`src/rtl/fifo_wr_arbiter.sv`:
```
// Round-robin write arbiter: grants one of four requesters a tenure of up to
// `burst` words into a downstream FIFO, with a registered write port.
module fifo_wr_arbiter #(
  parameter int width = 8,
  parameter int depth = 16,
  parameter int nreq  = 4,
  parameter int burst = 4
) (
  input  logic                  clk,
  input  logic                  reset,
  input  logic [nreq-1:0]       req,
  input  logic [nreq*width-1:0] din,
  output logic [nreq-1:0]       gnt,
  input  logic                  fifo_full,
  input  logic [4:0]            fifo_count,
  output logic                  fifo_write_en,
  output logic [width-1:0]      fifo_wdata,
  output logic                  busy,
  output logic [1:0]            owner_id
);

  typedef enum logic {
    IDLE,
    OWN
  } state_t;

  state_t           state, state_nxt;
  logic [1:0]       last, last_nxt;
  logic [1:0]       owner_nxt;
  logic [3:0]       beat_cnt, beat_nxt;
  logic [1:0]       sel;
  logic             sel_valid;
  logic             stall;
  logic             xfer;
  logic [width-1:0] owner_word;

  // The write strobe is registered, so a word already headed into the last
  // free slot must count as full for the current grant.
  assign stall      = fifo_full | (fifo_write_en & (fifo_count == 5'(depth - 1)));
  assign xfer       = (state == OWN) & ~stall & req[owner_id];
  assign owner_word = din[owner_id*width +: width];
  assign busy       = (state == OWN);

  always_comb begin
    gnt = '0;
    if (state == OWN && !stall) gnt[owner_id] = 1'b1;
  end

  // Search starts just after the previous owner.
  always_comb begin
    logic [1:0] cand;
    sel       = last;
    sel_valid = 1'b0;
    cand      = last;
    for (int i = 1; i <= 4; i++) begin
      cand = last + 2'(i);
      if (!sel_valid && req[cand]) begin
        sel       = cand;
        sel_valid = 1'b1;
      end
    end
  end

  always_comb begin
    state_nxt = state;
    owner_nxt = owner_id;
    last_nxt  = last;
    beat_nxt  = beat_cnt;
    case (state)
      IDLE: begin
        if (sel_valid) begin
          state_nxt = OWN;
          owner_nxt = sel;
          beat_nxt  = 4'd0;
        end
      end
      OWN: begin
        if (!req[owner_id]) begin
          state_nxt = IDLE;
          last_nxt  = owner_id;
        end else if (xfer) begin
          beat_nxt = beat_cnt + 4'd1;
          if (beat_cnt + 4'd1 == 4'(burst)) begin
            state_nxt = IDLE;
            last_nxt  = owner_id;
          end
        end
      end
      default: state_nxt = IDLE;
    endcase
  end

  always_ff @(posedge clk or negedge reset) begin
    if (!reset) begin
      state         <= IDLE;
      owner_id      <= 2'd0;
      last          <= 2'(nreq - 1);
      beat_cnt      <= 4'd0;
      fifo_write_en <= 1'b0;
      fifo_wdata    <= '0;
    end else begin
      state         <= state_nxt;
      owner_id      <= owner_nxt;
      last          <= last_nxt;
      beat_cnt      <= beat_nxt;
      fifo_write_en <= xfer;
      if (xfer) fifo_wdata <= owner_word;
    end
  end

endmodule

```
`config.mk`:
```
export PLATFORM = ihp-sg13g2
export DESIGN_NAME = fifo_wr_arbiter
export DESIGN_NICKNAME = d
export VERILOG_FILES = /design/src/rtl/fifo_wr_arbiter.sv
export SDC_FILE = /design/constraint.sdc
export NUM_CORES = 1
export LEC_CHECK = 0
export BUFFER_PORTS_ARGS = -buffer_cell sg13g2_buf_2
export CORE_AREA = 35 35 100 103
export DETAILED_ROUTE_END_ITERATION = 12
export DIE_AREA = 0 0 135 138
export PLACE_DENSITY = 0.85
export SLEW_MARGIN = 30
export SYNTH_ARGS = -nofsm -noshare
export SYNTH_HDL_FRONTEND = slang
export SYNTH_SLANG_ARGS = --single-unit
```
`constraint.sdc`:
```
create_clock -name clk -period 1.95 [get_ports clk]
set_input_delay 0.0975 -clock clk [delete_from_list [all_inputs] [get_ports clk]]
set_output_delay 0.0975 -clock clk [all_outputs]
set_load 0.1 [all_outputs]
```
==> impl_metrics.env, run 1 <==
export IMPL_outcome="complete, no violations"
export IMPL_criticalPathCategory="reg2reg"
export IMPL_crit_fanout=8
export IMPL_netlist_area_sq_mm=0.00198
export IMPL_yosysSeqAreaShare=0.446
export IMPL_holdWs_ns=0.107
export IMPL_pwr_share_comb=0.548
export IMPL_post_cts_setup_buffer_count=0
export IMPL_grt_pass1_wl_microns=8540
export IMPL_fill_cells=220
export IMPL_place_ws_ns=0.726
export IMPL_dieArea_sq_mm=0.0186
export IMPL_dp_hpwl_microns=5390
export IMPL_slowest_delay_ns=0.24
export IMPL_antenna_found_initial=0
export IMPL_path_cells="nand2_1 -> nor4_1 -> nand3b_1 -> buf_1 -> mux2_1 -> a21o_1"
export IMPL_cp_slowest_cell="nor4_1"
export IMPL_synth_xor_area_frac=0.00734
export IMPL_numPortBuffers=59
export IMPL_taps=0
export IMPL_hold_buffers=0
export IMPL_power_density_mw_per_mm2=817
export IMPL_fin_area_sq_mm=0.00254
export IMPL_critPathLaunchType="register"
export IMPL_synthSimpleGateAreaFrac=0.146
export IMPL_grt_max_degree=9
export IMPL_grt_use_total=0.0444
export IMPL_antennaDiodeCount=0
export IMPL_cts_buffers=5
export IMPL_path_buf_inv=1
export IMPL_die_height_microns=138
export IMPL_crit_required_ns=2.04
export IMPL_drv_cap=0
export IMPL_yosysWarnings=1
export IMPL_power_sequential_fraction=0.386
export IMPL_grt_ovfl_total=0
export IMPL_cts_sinks=18
export IMPL_period_share=0.627
export IMPL_final_common_cell="buf_2"
export IMPL_pin_count=60
export IMPL_r2r_start="fifo_write_en"
export IMPL_setup_viol=0
export IMPL_leakagePower_nw=117
export IMPL_clock_root_buffer="buf_2"
export IMPL_rows=17
export IMPL_min_period_ns=1.22
export IMPL_synth_compound_area_frac=0.0559
export IMPL_routed_wl_microns=6140
export IMPL_finalHoldViolCount=0
export IMPL_gp_congestion=0.559
export IMPL_drv_fanout=0
export IMPL_finClkSkew_ns=0.00799
export IMPL_antenna_left=0
export IMPL_max_freq_ghz=0.818
export IMPL_netlist_instances=95
export IMPL_cts_max_path_buffers=2
export IMPL_rsz0062_at_grt="false"
export IMPL_core_area_sq_mm=0.00416
export IMPL_crit_arrival_ns=1.31
export IMPL_startpoint="fifo_write_en"
export IMPL_avgRoutedWirePerCell_microns=37.9
export IMPL_layout_common_cells="buf_2, dfrbpq_1, mux2_1, inv_1, mux4_1"
export IMPL_slew_viol_final=0
export IMPL_fp_dieW_microns=135
export IMPL_initial_core_util=0.475
export IMPL_worstMarginPinSlew_ns=0.297
export IMPL_worst_slack_ns=0.728
export IMPL_cts_tree="built"
export IMPL_ys_types=25
export IMPL_drt_iter0_drc=62
export IMPL_clk_latency_ns=0.19
export IMPL_end_kind="register"
export IMPL_drc=0
export IMPL_final_util=0.609
export IMPL_vias=1004
export IMPL_maxSlewHeadroom=0.881
export IMPL_synth_nets=139
export IMPL_switching_share=0.431
export IMPL_grt_pass1_vias=1022
export IMPL_first_pass_iters=4
export IMPL_synth_comb_area_leader="multiplexers"
export IMPL_syn_area_per_cell_sq_um=20.8
export IMPL_p_switching_uw=893
export IMPL_path_delay_family="simple AND/OR/NAND/NOR gates"
export IMPL_layout_drive_gt1_share=0.395
export IMPL_muxShareOfSynthArea=0.283
export IMPL_placed_cell_area_sq_mm=0.00248
export IMPL_area_growth_pct=28.3
export IMPL_hold_class="in2async"
export IMPL_ir_drop_v=0.00448
export IMPL_layout_nets=206
export IMPL_cts_resized=0
export IMPL_clk_pin_slew_worst_paths_ns=0.06
export IMPL_clkPwrFrac=0.066
export IMPL_setup_tns_ns=0
export IMPL_synth_seq_cells=18
export IMPL_p_int_mw=1.18
export IMPL_htreeDepth=2
export IMPL_vias_per_cell=6.20
-- cells by family after synthesis --
family,Yosys count
mux,21
simple gates,31
xor+xnor,1
buf+inv,13
compound gates,11
flops,18
-- stage by stage --
stage,power (mW),instances
finish,2.07,162
global route,2.15,162
CTS,2.08,162
detailed placement,1.95,155
global placement,1.91,155
floorplan,1.74,95
-- sequential cells by signal, summed over array words and instances, names as in the netlist --
name and cells:
beat_cnt 4, busy 1, fifo_wdata 8, fifo_write_en 1, last 2, owner_id 2
-- layer usage --
metal   track usage  wire [microns]  vias up  share of wire
Metal5            0               0        -              0
Metal4            0              91        0          0.015
Metal3       0.0575            2090       23           0.34
Metal2        0.126            3970      472           0.65
Metal1            -               -      509              -
-- power by group through the flow --
stage | Combinational (mW) | Clock (mW) | Sequential (mW)
detailed placement | 1.14 | 0 | 0.810
floorplan | 0.552 | 0 | 1.19
CTS | 1.14 | 0.138 | 0.801
global placement | 1.11 | 0 | 0.799
global route | 1.18 | 0.153 | 0.817
finish | 1.14 | 0.137 | 0.800
-- final timing paths --
check,end,slack [ns],cells past startpoint
min in group clk,fifo_write_en,0.15,4
worst max register to register,beat_cnt[2],0.73,6
worst min-delay path,fifo_wdata[4],0.11,1
worst max-delay path,beat_cnt[2],0.73,6
worst min register to register,fifo_wdata[0],0.32,1
max in group asynchronous,beat_cnt[3],1.55,2
-- synth_stat cells --
master,number,area [sq um]
nand3_1,3,27.2
inv_1,7,38.1
nor3_1,8,72.6
dfrbpq_1,18,882
xor2_1,1,14.5
and2_1,1,9.07
or2_1,2,18.1
a21oi_1,3,27.2
and3_1,1,12.7
buf_8,2,47.2
nor2_1,2,14.5
nand3b_1,1,12.7
buf_4,1,14.5
nor2b_1,1,9.07
a21o_1,1,12.7
buf_1,3,21.8
mux2_1,12,218
o21ai_1,5,45.4
mux4_1,9,343
or4_1,2,29.0
nand2_1,6,43.5
nor4_1,2,21.8
a221oi_1,1,14.5
nand2b_1,2,18.1
a22oi_1,1,10.8
-- layout make-up --
class	count	area, sq um	area share
clock inverters	2	10.9	0.00429
repair buffers	66	586	0.231
multi-input cells	64	974	0.384
inverters	7	38.1	0.0150
flip-flops and latches	18	882	0.348
clock buffers	5	45.4	0.0179
Power figures use the tool's default switching activity.
==> run 2: changes to the inputs <==
--- a/config.mk
+++ b/config.mk
@@ -6,10 +6,10 @@
 export NUM_CORES = 1
 export LEC_CHECK = 0
 export BUFFER_PORTS_ARGS = -buffer_cell sg13g2_buf_2
-export CORE_AREA = 35 35 100 103
+export CORE_AREA = 35 35 101 104
 export DETAILED_ROUTE_END_ITERATION = 12
-export DIE_AREA = 0 0 135 138
-export PLACE_DENSITY = 0.85
+export DIE_AREA = 0 0 136 139
+export PLACE_DENSITY = 0.83
 export SLEW_MARGIN = 30
 export SYNTH_ARGS = -nofsm -noshare
 export SYNTH_HDL_FRONTEND = slang
==> constraint.sdc (replaced) <==
create_clock -name clk -period 1.26 [get_ports clk]
set_input_delay 0.063 -clock clk [delete_from_list [all_inputs] [get_ports clk]]
set_output_delay 0.063 -clock clk [all_outputs]
set_load 0.1 [all_outputs]
==> run 2 against run 1 <==
Effect of this change:
- global-route usage is 0.29 points lower
- die area is 1.5% higher
- hold slack worse by 0.020 ns
- total power is 56% higher
- via count is 2.8% lower
- final cell count is 0.62% lower
- critical path depth is 2 lower
- maximum frequency is 4.6% higher
- design area is 2.1% higher
- non-clock buffer count is 1 lower
- core utilization is 0.40 points higher
- combinational power is 54% higher
- critical path type unchanged
==> impl_metrics.env, run 2 (synthesis gave the netlist of run 1 again) <==
export IMPL_placed_cell_area_sq_mm=0.00251
export IMPL_switching_share=0.429
export IMPL_grt_pass1_wl_microns=8030
export IMPL_routed_wl_microns=5790
export IMPL_antenna_found_initial=0
export IMPL_holdWs_ns=0.0874
export IMPL_vias_per_cell=6.06
export IMPL_hold_class="in2async"
export IMPL_die_height_microns=139
export IMPL_p_switching_mw=1.39
export IMPL_grt_use_total=0.0414
export IMPL_wl_metal4_microns=61
export IMPL_place_inst=154
export IMPL_r2r_setup_slack_ns=0.09
export IMPL_cts_sinks=18
export IMPL_r2r_start="owner_id[0]"
export IMPL_htreeDepth=2
export IMPL_cts_max_path_buffers=2
export IMPL_dp_hpwl_microns=5090
export IMPL_crit_fanout=8
export IMPL_numPortBuffers=59
export IMPL_reg2regPathDepth=4
export IMPL_leakagePower_nw=119
export IMPL_r2r_end="fifo_wdata[5]"
export IMPL_fin_area_sq_mm=0.00259
export IMPL_taps=0
export IMPL_finClkSkew_ns=0.00951
export IMPL_slew_viol_final=0
export IMPL_max_freq_ghz=0.856
export IMPL_worstMarginPinSlew_ns=0.300
export IMPL_core_area_sq_mm=0.00423
export IMPL_criticalPathCategory="reg2reg"
export IMPL_pin_count=60
export IMPL_end_kind="register"
export IMPL_min_period_ns=1.17
export IMPL_layout_nets=205
export IMPL_drv_fanout=0
export IMPL_antenna_left=0
export IMPL_power_mw=3.23
export IMPL_wl_metal3_microns=2070
export IMPL_gp_congestion=0.543
export IMPL_crit_required_ns=1.32
export IMPL_critPathLaunchType="register"
export IMPL_dieArea_sq_mm=0.0189
export IMPL_pwr_share_comb=0.545
export IMPL_cts_tree="built"
export IMPL_final_util=0.613
export IMPL_largest_reg_flops=8
export IMPL_finalHoldViolCount=0
export IMPL_final_common_cell="buf_2"
export IMPL_outcome="complete, no violations"
export IMPL_drc=0
export IMPL_grt_max_degree=9
export IMPL_power_density_mw_per_mm2=1250
export IMPL_p_int_mw=1.85
export IMPL_regMostFlops="fifo_wdata"
export IMPL_vias=976
export IMPL_area_growth_pct=31.0
export IMPL_fp_dieW_microns=136
export IMPL_place_ws_ns=0.00654
export IMPL_layout_drive_gt1_share=0.472
export IMPL_clk_pin_slew_worst_paths_ns=0.06
export IMPL_grt_pass1_vias=989
export IMPL_drt_iter0_drc=88
export IMPL_grt_ovfl_total=0
export IMPL_cts_buffers=5
export IMPL_drv_cap=0
export IMPL_worst_slack_ns=0.0923
export IMPL_antennaDiodeCount=0
export IMPL_layout_common_cells="buf_2, dfrbpq_1, mux2_1, mux4_1, inv_1"
export IMPL_ir_drop_v=0.0192
export IMPL_clock_root_buffer="buf_2"
export IMPL_initial_core_util=0.468
export IMPL_rows=17
export IMPL_avgRoutedWirePerCell_microns=35.9
export IMPL_final_cells=161
export IMPL_clk_latency_ns=0.19
export IMPL_first_pass_iters=4
export IMPL_crit_arrival_ns=1.23
export IMPL_power_sequential_fraction=0.390
export IMPL_largestRegisters="fifo_wdata: 8 flops, beat_cnt: 4 flops"
export IMPL_period_share=0.927
export IMPL_rsz0062_at_grt="false"
export IMPL_maxSlewHeadroom=0.880
export IMPL_setup_tns_ns=0
export IMPL_wl_metal2_microns=3650
export IMPL_clkPwrFrac=0.064
export IMPL_setup_viol=0
## run 2: cell count changes in the layout (fill, tap and decap cells not counted), sizes merged
| cell | change |
|---|---|
| buf | -1 |
## run 2: power groups by stage
stage / logic [mW] / registers (mW) / clock network (mW)
after floorplan: 0.887 / 1.85 / 0
after global placement: 1.73 / 1.26 / 0
after detailed placement: 1.77 / 1.28 / 0
after CTS: 1.77 / 1.26 / 0.211
after global routing: 1.84 / 1.28 / 0.237
final: 1.76 / 1.26 / 0.208
## run 2: timing repair
item	CTS	global route
endpoints found under the setup margin	6	4
gates resized for setup	1	3
hold buffers	0	0
setup buffers	0	0
## run 2: layer usage
metal   share of wire  track usage
Metal2           0.63        0.118
Metal3           0.36       0.0535
Metal4          0.011            0
Metal5              0            0
## run 2: layout make-up
class	count	area [sq um]
fill	214	1630
multi-input combinational	64	1020
sequential	18	889
timing repair buffer	65	586
clock buffer	5	45.4
inverter	7	39.9
clock inverter	2	10.9
## run 2: critical path: stages, from the launching register on
cell and delay (ns):
dfrbpq_2 0.23, mux4_1 0.23, nand3b_1 0.22, buf_2 0.21, mux2_1 0.15
## run 2: worst max-delay path by stage
stage	end	cells after the start	start	slack (ns)
2_1_floorplan	gnt[1]	4	busy	0.02
3_3_place_gp	fifo_wdata[1]	5	fifo_write_en	0.11
3_5_place_dp	fifo_wdata[2]	5	fifo_write_en	0.007
4_1_cts	gnt[3]	5	fifo_write_en	0.0009
5_1_grt	beat_cnt[1]	5	owner_id[0]	0.04
6_report	fifo_wdata[5]	4	owner_id[0]	0.09
==> run 3: changes to the inputs <==
--- a/config.mk
+++ b/config.mk
@@ -9,7 +9,9 @@
 export CORE_AREA = 35 35 101 104
 export DETAILED_ROUTE_END_ITERATION = 12
 export DIE_AREA = 0 0 136 139
-export PLACE_DENSITY = 0.83
+export MAX_ROUTING_LAYER = Metal4
+export PLACE_DENSITY = 0.76
+export SKIP_LAST_GASP = 1
 export SLEW_MARGIN = 30
 export SYNTH_ARGS = -nofsm -noshare
 export SYNTH_HDL_FRONTEND = slang
==> run 3 against run 2 <==
Effect of this change:
- total power grew 1.9%
- routed wire length grew 4.6%
- design area grew 2.4%
- via count shrank 0.10%
- non-clock buffer count grew 5
- maximum frequency grew 0.38%
- flip-flop and latch count is the same
- critical path type is now reg2out
- largest cell class unchanged
==> impl_metrics.env, run 3 (synthesis gave the netlist of run 1 again) <==
export IMPL_setup_viol=0
export IMPL_hold_buffers=0
export IMPL_finalHoldViolCount=0
export IMPL_htreeDepth=2
export IMPL_drc=0
export IMPL_crit_fanout=4
export IMPL_die_height_microns=139
export IMPL_r2r_setup_slack_ns=0.11
export IMPL_drt_iter0_drc=47
export IMPL_setup_tns_ns=0
export IMPL_antennaDiodeCount=0
export IMPL_grtUsagemetal2=0.103
export IMPL_cts_tree="built"
export IMPL_grt_util_metal4=0
export IMPL_criticalPathCategory="reg2out"
export IMPL_fp_dieW_microns=136
export IMPL_rsz0062_at_grt="false"
export IMPL_drv_cap=0
export IMPL_worstMarginPinSlew_ns=0.235
export IMPL_crit_required_ns=1.20
export IMPL_vias=975
export IMPL_max_freq_ghz=0.860
export IMPL_wl_metal3_microns=2780
export IMPL_gp_congestion=0.743
export IMPL_rows=17
export IMPL_largest_reg_flops=8
export IMPL_antenna_left=0
export IMPL_maxSlewHeadroom=0.906
export IMPL_holdWs_ns=0.0613
export IMPL_dp_hpwl_microns=5230
export IMPL_cts_buffers=5
export IMPL_critPathLaunchType="register"
export IMPL_taps=0
export IMPL_dieArea_sq_mm=0.0189
export IMPL_outcome="complete, no violations"
export IMPL_clock_root_buffer="buf_2"
export IMPL_layout_common_cells="buf_2, dfrbpq_1, mux2_1, buf_1, mux4_1"
export IMPL_clk_pin_slew_worst_paths_ns=0.05
export IMPL_drv_fanout=0
export IMPL_pin_count=60
export IMPL_finClkSkew_ns=0.0152
export IMPL_wl_metal2_microns=3210
export IMPL_vias_per_cell=5.84
export IMPL_power_density_mw_per_mm2=1240
export IMPL_leakagePower_nw=116
export IMPL_grt_max_degree=9
export IMPL_regMostFlops="fifo_wdata"
export IMPL_initial_core_util=0.468
export IMPL_area_growth_pct=34.1
export IMPL_layout_drive_gt1_share=0.455
export IMPL_busiest_layer="Metal2"
export IMPL_clk_latency_ns=0.20
export IMPL_period_share=0.923
export IMPL_grtUsagemetal3=0.0725
export IMPL_end_kind="primary output"
export IMPL_core_area_sq_mm=0.00423
export IMPL_wl_metal4_microns=63
export IMPL_cts_sinks=18
export IMPL_grt_pass1_vias=1054
export IMPL_avgRoutedWirePerCell_microns=36.2
export IMPL_final_common_cell="buf_2"
export IMPL_numPortBuffers=59
export IMPL_largestRegisters="fifo_wdata: 8 flops, beat_cnt: 4 flops"
export IMPL_hold_class="in2async"
export IMPL_grt_pass1_wl_microns=8560
export IMPL_layout_nets=210
export IMPL_grt_use_total=0.0593
export IMPL_antenna_found_initial=0
export IMPL_first_pass_iters=4
export IMPL_cts_max_path_buffers=2
export IMPL_routed_wl_microns=6050
export IMPL_slew_viol_final=0
export IMPL_min_period_ns=1.16
export IMPL_crit_arrival_ns=1.10
export IMPL_ir_drop_v=0.0129
export IMPL_grt_ovfl_total=0
[run 3: changes by cell type in the layout (fill, tap and decap cells not counted)]
cell      delta
nand2b_1     +1
buf_2        -3
nand2b_2     -1
buf_1        +5
buf_4        +4
[run 3: path summary, 6_finish.rpt]
check,startpoint,endpoint,depth (start not counted)
max,fifo_write_en,gnt[3],6
min,reset,busy,1
max in group asynchronous,reset,fifo_wdata[0],2
min in group clk,req[0],owner_id[0],4
max reg2reg,owner_id[0],beat_cnt[2],6
min reg2reg,fifo_wdata[0],fifo_wdata[0],1
[run 3: power by group]
group	switching (mW)	total [mW]	internal, mW
Clock	0.133	0.226	0.0926
Sequential	0.153	1.27	1.12
Combinational	1.13	1.80	0.670
[run 3: what timing repair did]
item | CTS | global route
endpoints found under the setup margin | 1 | 5
resized for setup | 1 | 4
setup buffers | 0 | 2
pin swaps | 0 | 0
hold endpoints to repair | 0 | 0
[run 3: final cells by class]
class / count / area (sq um)
Clock buffer: 6 / 52.6
Multi-Input combinational cell: 64 / 1010
Clock inverter: 2 / 10.9
Timing Repair Buffer: 70 / 646
Fill cell: 224 / 1570
Sequential cell: 18 / 889
Inverter: 7 / 39.9
[run 3: metrics by stage]
| stage | instances | worst slack, ns | total power [mW] | area [sq um] | util |
|---|---|---|---|---|---|
| floorplan | 95 | 0.0182 | 2.74 | 2030 | - |
| global placement | 157 | 0.153 | 3.02 | 2530 | 0.600 |
| detailed placement | 157 | 0.0731 | 3.06 | 2530 | 0.600 |
| CTS | 165 | 0.0365 | 3.28 | 2610 | 0.617 |
| global route | 167 | 0.00344 | 3.43 | 2650 | 0.628 |
| finish | 167 | 0.0967 | 3.30 | 2650 | 0.628 |
[run 3: metal layers]
metal   part of all wire  vias up
Metal1                 -      516
Metal2              0.53      449
Metal3              0.46       10
Metal4             0.010        0
Metal5                 0        -
[run 3: critical path, stage by stage, from the launching register on]
cell	delay, ns
dfrbpq_2	0.20
nand2_1	0.07
nor4_2	0.15
buf_1	0.12
nand2b_1	0.15
nor3_2	0.08
buf_4	0.15
